===== config.mk =====
export PLATFORM = ihp-sg13g2
export DESIGN_NAME = param_stream_mux
export DESIGN_NICKNAME = d
export VERILOG_FILES = /design/src/rtl/param_stream_mux.sv
export SDC_FILE = /design/constraint.sdc
export NUM_CORES = 1
export LEC_CHECK = 0
export BUFFER_PORTS_ARGS = -buffer_cell sg13g2_buf_2
export CORE_AREA = 20 20 83 86
export CTS_BUF_LIST = sg13g2_buf_4
export CTS_CLUSTER_DIAMETER = 200
export CTS_CLUSTER_SIZE = 8
export DETAILED_ROUTE_END_ITERATION = 8
export DIE_AREA = 0 0 103 106
export HOLD_SLACK_MARGIN = 0.12
export PLACE_DENSITY = 0.77
export SLEW_MARGIN = 20
export SYNTH_ARGS = -nofsm -noshare
export SYNTH_HDL_FRONTEND = slang
export SYNTH_SLANG_ARGS = --single-unit

===== constraint.sdc =====
create_clock -name clk -period 2.9 [get_ports clk]
set_input_delay 0.435 -clock clk [delete_from_list [all_inputs] [get_ports clk]]
set_output_delay 0.435 -clock clk [all_outputs]
set_load 0.03 [all_outputs]

===== src/rtl/param_stream_mux.sv =====
// N-channel valid/ready stream multiplexer with a single registered output stage.
// Selection is by address (MODE 0) or round-robin (MODE 1) and is held for a whole packet.
module param_stream_mux #(
    parameter int NUM_CH = 4,
    parameter int WIDTH  = 8,
    parameter int SEL_W  = 2,
    parameter int MODE   = 0
) (
    input  logic                    clk,
    input  logic                    reset_n,
    input  logic [SEL_W-1:0]        sel,
    input  logic [NUM_CH-1:0]       in_valid,
    output logic [NUM_CH-1:0]       in_ready,
    input  logic [NUM_CH*WIDTH-1:0] in_data,
    input  logic [NUM_CH-1:0]       in_last,
    output logic                    out_valid,
    input  logic                    out_ready,
    output logic [WIDTH-1:0]        out_data,
    output logic                    out_last,
    output logic [SEL_W-1:0]        out_ch
);

    logic             lock;
    logic [SEL_W-1:0] lock_ch;
    logic [SEL_W-1:0] rr_ptr;
    logic             load_en;
    logic             gnt_vld;
    logic [SEL_W-1:0] gnt;
    logic [SEL_W:0]   rr_idx;
    logic             xfer;
    logic [WIDTH-1:0] xfer_data;
    logic             xfer_last;
    logic [SEL_W-1:0] rr_next;

    assign load_en = !out_valid || out_ready;

    always_comb begin
        gnt_vld = 1'b0;
        gnt     = '0;
        rr_idx  = '0;
        if (lock) begin
            gnt_vld = 1'b1;
            gnt     = lock_ch;
        end else if (MODE == 0) begin
            gnt     = sel;
            gnt_vld = ({1'b0, sel} < (SEL_W+1)'(NUM_CH));
        end else begin
            // Scan offsets high to low so the smallest offset from rr_ptr wins.
            for (int k = NUM_CH-1; k >= 0; k--) begin
                rr_idx = {1'b0, rr_ptr} + (SEL_W+1)'(k);
                if (rr_idx >= (SEL_W+1)'(NUM_CH))
                    rr_idx = rr_idx - (SEL_W+1)'(NUM_CH);
                if (in_valid[rr_idx[SEL_W-1:0]]) begin
                    gnt_vld = 1'b1;
                    gnt     = rr_idx[SEL_W-1:0];
                end
            end
        end
    end

    // Reset also blocks in_ready so producers never see a handshake while held in reset.
    always_comb begin
        in_ready  = '0;
        xfer_data = '0;
        xfer_last = 1'b0;
        for (int i = 0; i < NUM_CH; i++) begin
            if (gnt == SEL_W'(i)) begin
                in_ready[i] = reset_n && load_en && gnt_vld;
                xfer_data   = in_data[i*WIDTH +: WIDTH];
                xfer_last   = in_last[i];
            end
        end
    end

    assign xfer    = |(in_valid & in_ready);
    assign rr_next = (gnt == SEL_W'(NUM_CH-1)) ? '0 : gnt + SEL_W'(1);

    always_ff @(posedge clk or negedge reset_n) begin
        if (!reset_n) begin
            out_valid <= 1'b0;
            out_data  <= '0;
            out_last  <= 1'b0;
            out_ch    <= '0;
            lock      <= 1'b0;
            lock_ch   <= '0;
            rr_ptr    <= '0;
        end else begin
            if (xfer) begin
                out_valid <= 1'b1;
                out_data  <= xfer_data;
                out_last  <= xfer_last;
                out_ch    <= gnt;
                if (xfer_last) begin
                    lock <= 1'b0;
                    if (MODE == 1)
                        rr_ptr <= rr_next;
                end else begin
                    lock    <= 1'b1;
                    lock_ch <= gnt;
                end
            end else if (out_ready) begin
                out_valid <= 1'b0;
            end
        end
    end

endmodule


== Word-level counts from Yosys, hierarchy flattened ==
Cells that the tools add are included.
Storage, ports and cells
  bits in registers: 15
  latch bits: 0
  RAM bits: 0
  memory bits (read-only): 0
  output and inout port bits: 16
  logic and storage cells: 34
  memories kept: 0
Operators by class
  $add $sub $neg: 0
  $mul: 0
  div/mod/pow operators: 0
  $lt $le $gt $ge: 0
  equality and inequality tests: 3
  shifts and indexed selects: 0
  muxes and demuxes: 16
  bitwise logic cells: 2
  reduce and logical (&&, ||, !) cells: 7
Operator list (count)
  8-bit 2-to-1 mux: 4
  1-bit 2-to-1 mux: 11
  4-bit AND: 1
  2-bit equality test (second input constant): 2
  4-bit OR reduction: 1
  2-bit by 1-bit equality test with 1-bit output (second input constant): 1
  2-bit logical NOT: 1
  2-bit 2-to-1 mux: 1
  2-bit AND reduction: 1
  2-bit nonzero test: 1
  1-bit logical AND: 1
  1-bit logical NOT: 1
  1-bit logical OR: 1
  1-bit inverter: 1

== Logic depth before layout (Yosys ltp) ==
  word-level depth: 8
  depth in mapped cells: 6

== Least setup slack after synthesis ==
Ideal clock, no wire load.
  kind: input to output
  start: input port sel[1]
  end: output port in_ready[2]
  data arrival time: 1.268 ns
  path slack: 1.197 ns
  stages: 5
  cells stage by stage: mux2_1 -> buf_1 -> buf_1 -> inv_1 -> nor3_1
On the way
  cells in the longest elaborated chain, start to end: 3
Ends and longest elaborated chain
  start, declared: RTL line 11  | input logic [SEL_W-1:0] sel,
  2-bit 2-to-1 mux: RTL line 41  | if (lock) begin
  2-bit equality test: RTL line 67  | if (gnt == SEL_W'(i)) begin
  1-bit 2-to-1 mux: RTL line 67
  end, declared: RTL line 13  | output logic [NUM_CH-1:0] in_ready,
No other way between the ends.

== Worst setup path in the final report ==
  start: input port sel[0]
  end: output port in_ready[3]
On the way
  cells in the longest elaborated chain, start to end: 3
Ends and longest elaborated chain (RTL line)
  2-bit 2-to-1 mux: 41
  2-bit equality test
  1-bit 2-to-1 mux: 67
No other way between the ends.

==> summary.md <==
| Metric | Value |
|---|---|
| Vias | `741` |
| H-Tree Depth | `2` |
| Number of well taps | `0` |
| PortBufs | `60` |
| Clk root buf | `buf_4` |
| Hold Path Class | `reg -> reg` |
| Largest net degree at the start of global routing | `9` |
| Slew Viols, Final | `0` |
| Lkg Pwr | `between 100 and 150 nW` |
| Global-route wire length before repair | `6.37 mm` |
| Dominant cells by area after synthesis | `dfrbpq_1, mux4_1, mux2_1` |
| IO Pins | `61` |
| DRC | `0` |
| Post-Syn Nets | `roughly 110` |
| Tmin final | `1.67 ns` |
| Congestion Overflow GR | `0` |
| CTS tree | `built` |
| Yosys Warn Count | `1` |
| RSZ-0062 raised after global routing | `false` |
| Fin Hold WS | `0.320 ns` |
| Status | `complete, no violations` |
| Final setup viols | `0` |
| Core Area | `3770 um2` |
| Worst slew pin tran | `approximately 0.24 ns` |
| Postcts setup bufs | `0` |
| # diodes | `0` |
| Clk buf depth | `2` |
| CP Max Fanout | `8` |
| Die W | `~100 um` |
| Vias in the first global route | `approximately 850` |
| Initial Utilization | `44.0%` |
| Post-synth top area cell | `dfrbpq_1` |
| Die area | `10900 um2` |
| Area grow syn2layout | `36.3%` |
| Layout cell share with drive strength beyond 1 | `approximately half` |
| Fmax | `0.599 GHz` |
| Total track usage | `5.64%` |
| DRT antenna net count | `0` |
| Peak supply drop | `3.50 mV` |
| Max-fanout violation count | `0` |
| Final-layout fill cell count | `206` |
| Max-cap violations | `0` |
| Cell area after synthesis | `1660 um2` |
| Syn avg cell area | `approximately 24 um2` |
| Worst skew pair latency | `between 0.15 and 0.2 ns` |
| Worst Path Arrival | `1.23 ns` |
| Final Hold Fails | `0` |
| Synth top area share | `44.3%` |
| 1st-iter DRT viols | `24` |
| Drt wl/cell | `31.3 um` |
| WS Path Type | `in -> out` |
| Cell count after synthesis | `68` |
| Register area share after synthesis | `44.3%` |
| Pwr dens | `491 nW/um2` |
| Number of gates resized after CTS | `0` |
| Cts bufs inserted | `5` |
| TritonRoute pass-1 iters | `3` |
| Post-DP HPWL | `3.68 mm` |
| CTS Hold Bufs | `0` |
| Worst setup EP type | `output pin` |
| Nets | `between 150 and 200` |
| Final period util | `57.5%` |
| Clock-pin slew on the worst setup and hold paths | `0.03 ns` |
| Multi-input gate area | `811 um2` |
| Initial antenna violation count | `0` |
| Post-synthesis cell type count | `17` |
| Post-synthesis register bit count | `15` |
| Skew final | `approximately 0.0031 ns` |
| Routability congestion estimate | `0.530` |
| Normalized max-slew margin | `roughly 91%` |
| FF/Latch Area | `735 um2` |
| CTS sink cnt | `15` |
| Cell row count | `16` |
| Die Height | `106 um` |
| Final WL | `~4.3 mm` |
| Worst Setup Start Kind | `primary input` |
| Crit path required time | `2.47 ns` |
| Vias per inst | `between 5 and 6` |
| Setup TNS | `0 ns` |
## layout make-up
type,instances,share of cell area [%]
Sequential cell,15,32.5
Inverter,8,1.92
Multi-Input combinational cell,40,35.8
Clock buffer,5,3.21
Timing Repair Buffer,67,26.3
Clock inverter,1,0.241
## state kept, by name (all words and copies together) (netlist names)
register and cells:
out_data 8, lock_ch 2, out_ch 2, lock 1
out_last 1, out_valid 1
## report_power, final
part | internal (W) | switching, W | total (W)
Combinational | 0.000293 | 0.000246 | 0.000539
Clock | 0.0000641 | 0.0000493 | 0.000113
Sequential | 0.000422 | 0.0000369 | 0.000459
Total | 0.000779 | 0.000332 | 0.00111
## layout by cell type, fill, tap and decap left out, drive strengths merged
cell type  count
buf           72
and2           1
nand3          1
nand2b         1
a21oi          1
nor3           4
mux4          10
mux2          17
a21o           1
inv            9
o21ai          1
nand2          3
dfrbpq        15
## final timing paths
kind	slack, ns	end	startpoint	depth (start not counted)
min in group asynchronous	0.44	out_ch[1]$_DFFE_PN0P_	reset_n	1
setup reg to reg	1.43	out_data[1]$_DFFE_PN0P_	lock$_DFFE_PN0P_	5
setup / recovery	1.23	in_ready[3]	sel[0]	6
hold / removal	0.32	out_data[6]$_DFFE_PN0P_	out_data[6]$_DFFE_PN0P_	1
hold reg to reg	0.32	out_data[6]$_DFFE_PN0P_	out_data[6]$_DFFE_PN0P_	1
max in group asynchronous	1.92	out_data[3]$_DFFE_PN0P_	reset_n	3
## cell usage after synthesis (all sizes together)
master and instances:
nand3 1, nand2 3, a21o 1, and2 1
dfrbpq 15, nor3 4, mux4 10, o21ai 1
nand2b 1, inv 8, mux2 17, a21oi 1
buf 5
## critical path: stages
cell    delay [ns]
buf_2         0.05
mux2_2        0.17
buf_1         0.24
inv_1         0.09
nor3_1        0.11
buf_2         0.14
## layer usage
metal	global-route usage (%)	vias up	routed length, um
Metal1	-	408	-
Metal2	16.4	331	2670
Metal3	7.57	2	1580
Metal4	0	0	5
Metal5	0	-	0
## through the flow
| step | utilization (%) | instances | cell area (um2) | worst slack, ns | power (W) |
|---|---|---|---|---|---|
| floorplan | - | 68 | 1660 | 1.20 | 0.000877 |
| global placement | 57.9 | 130 | 2180 | 1.24 | 0.000988 |
| detailed placement | 57.9 | 130 | 2180 | 1.20 | 0.00100 |
| CTS | 60.0 | 136 | 2260 | 1.22 | 0.00112 |
| global route | 60.0 | 136 | 2260 | 1.15 | 0.00117 |
| finish | 60.0 | 136 | 2260 | 1.23 | 0.00111 |
## cells by family (layout without fill, tap and decap cells)
kind of cell | Yosys count | in the layout | share of synthesized area (%)
DFF | 15 | 15 | 44.3
buffers and inverters | 13 | 81 | 6.89
muxes | 27 | 27 | 41.6
AOI/OAI and AO/OA | 3 | 3 | 1.86
and+or+nand+nor | 10 | 10 | 5.36
Power figures use the tool's default switching activity.
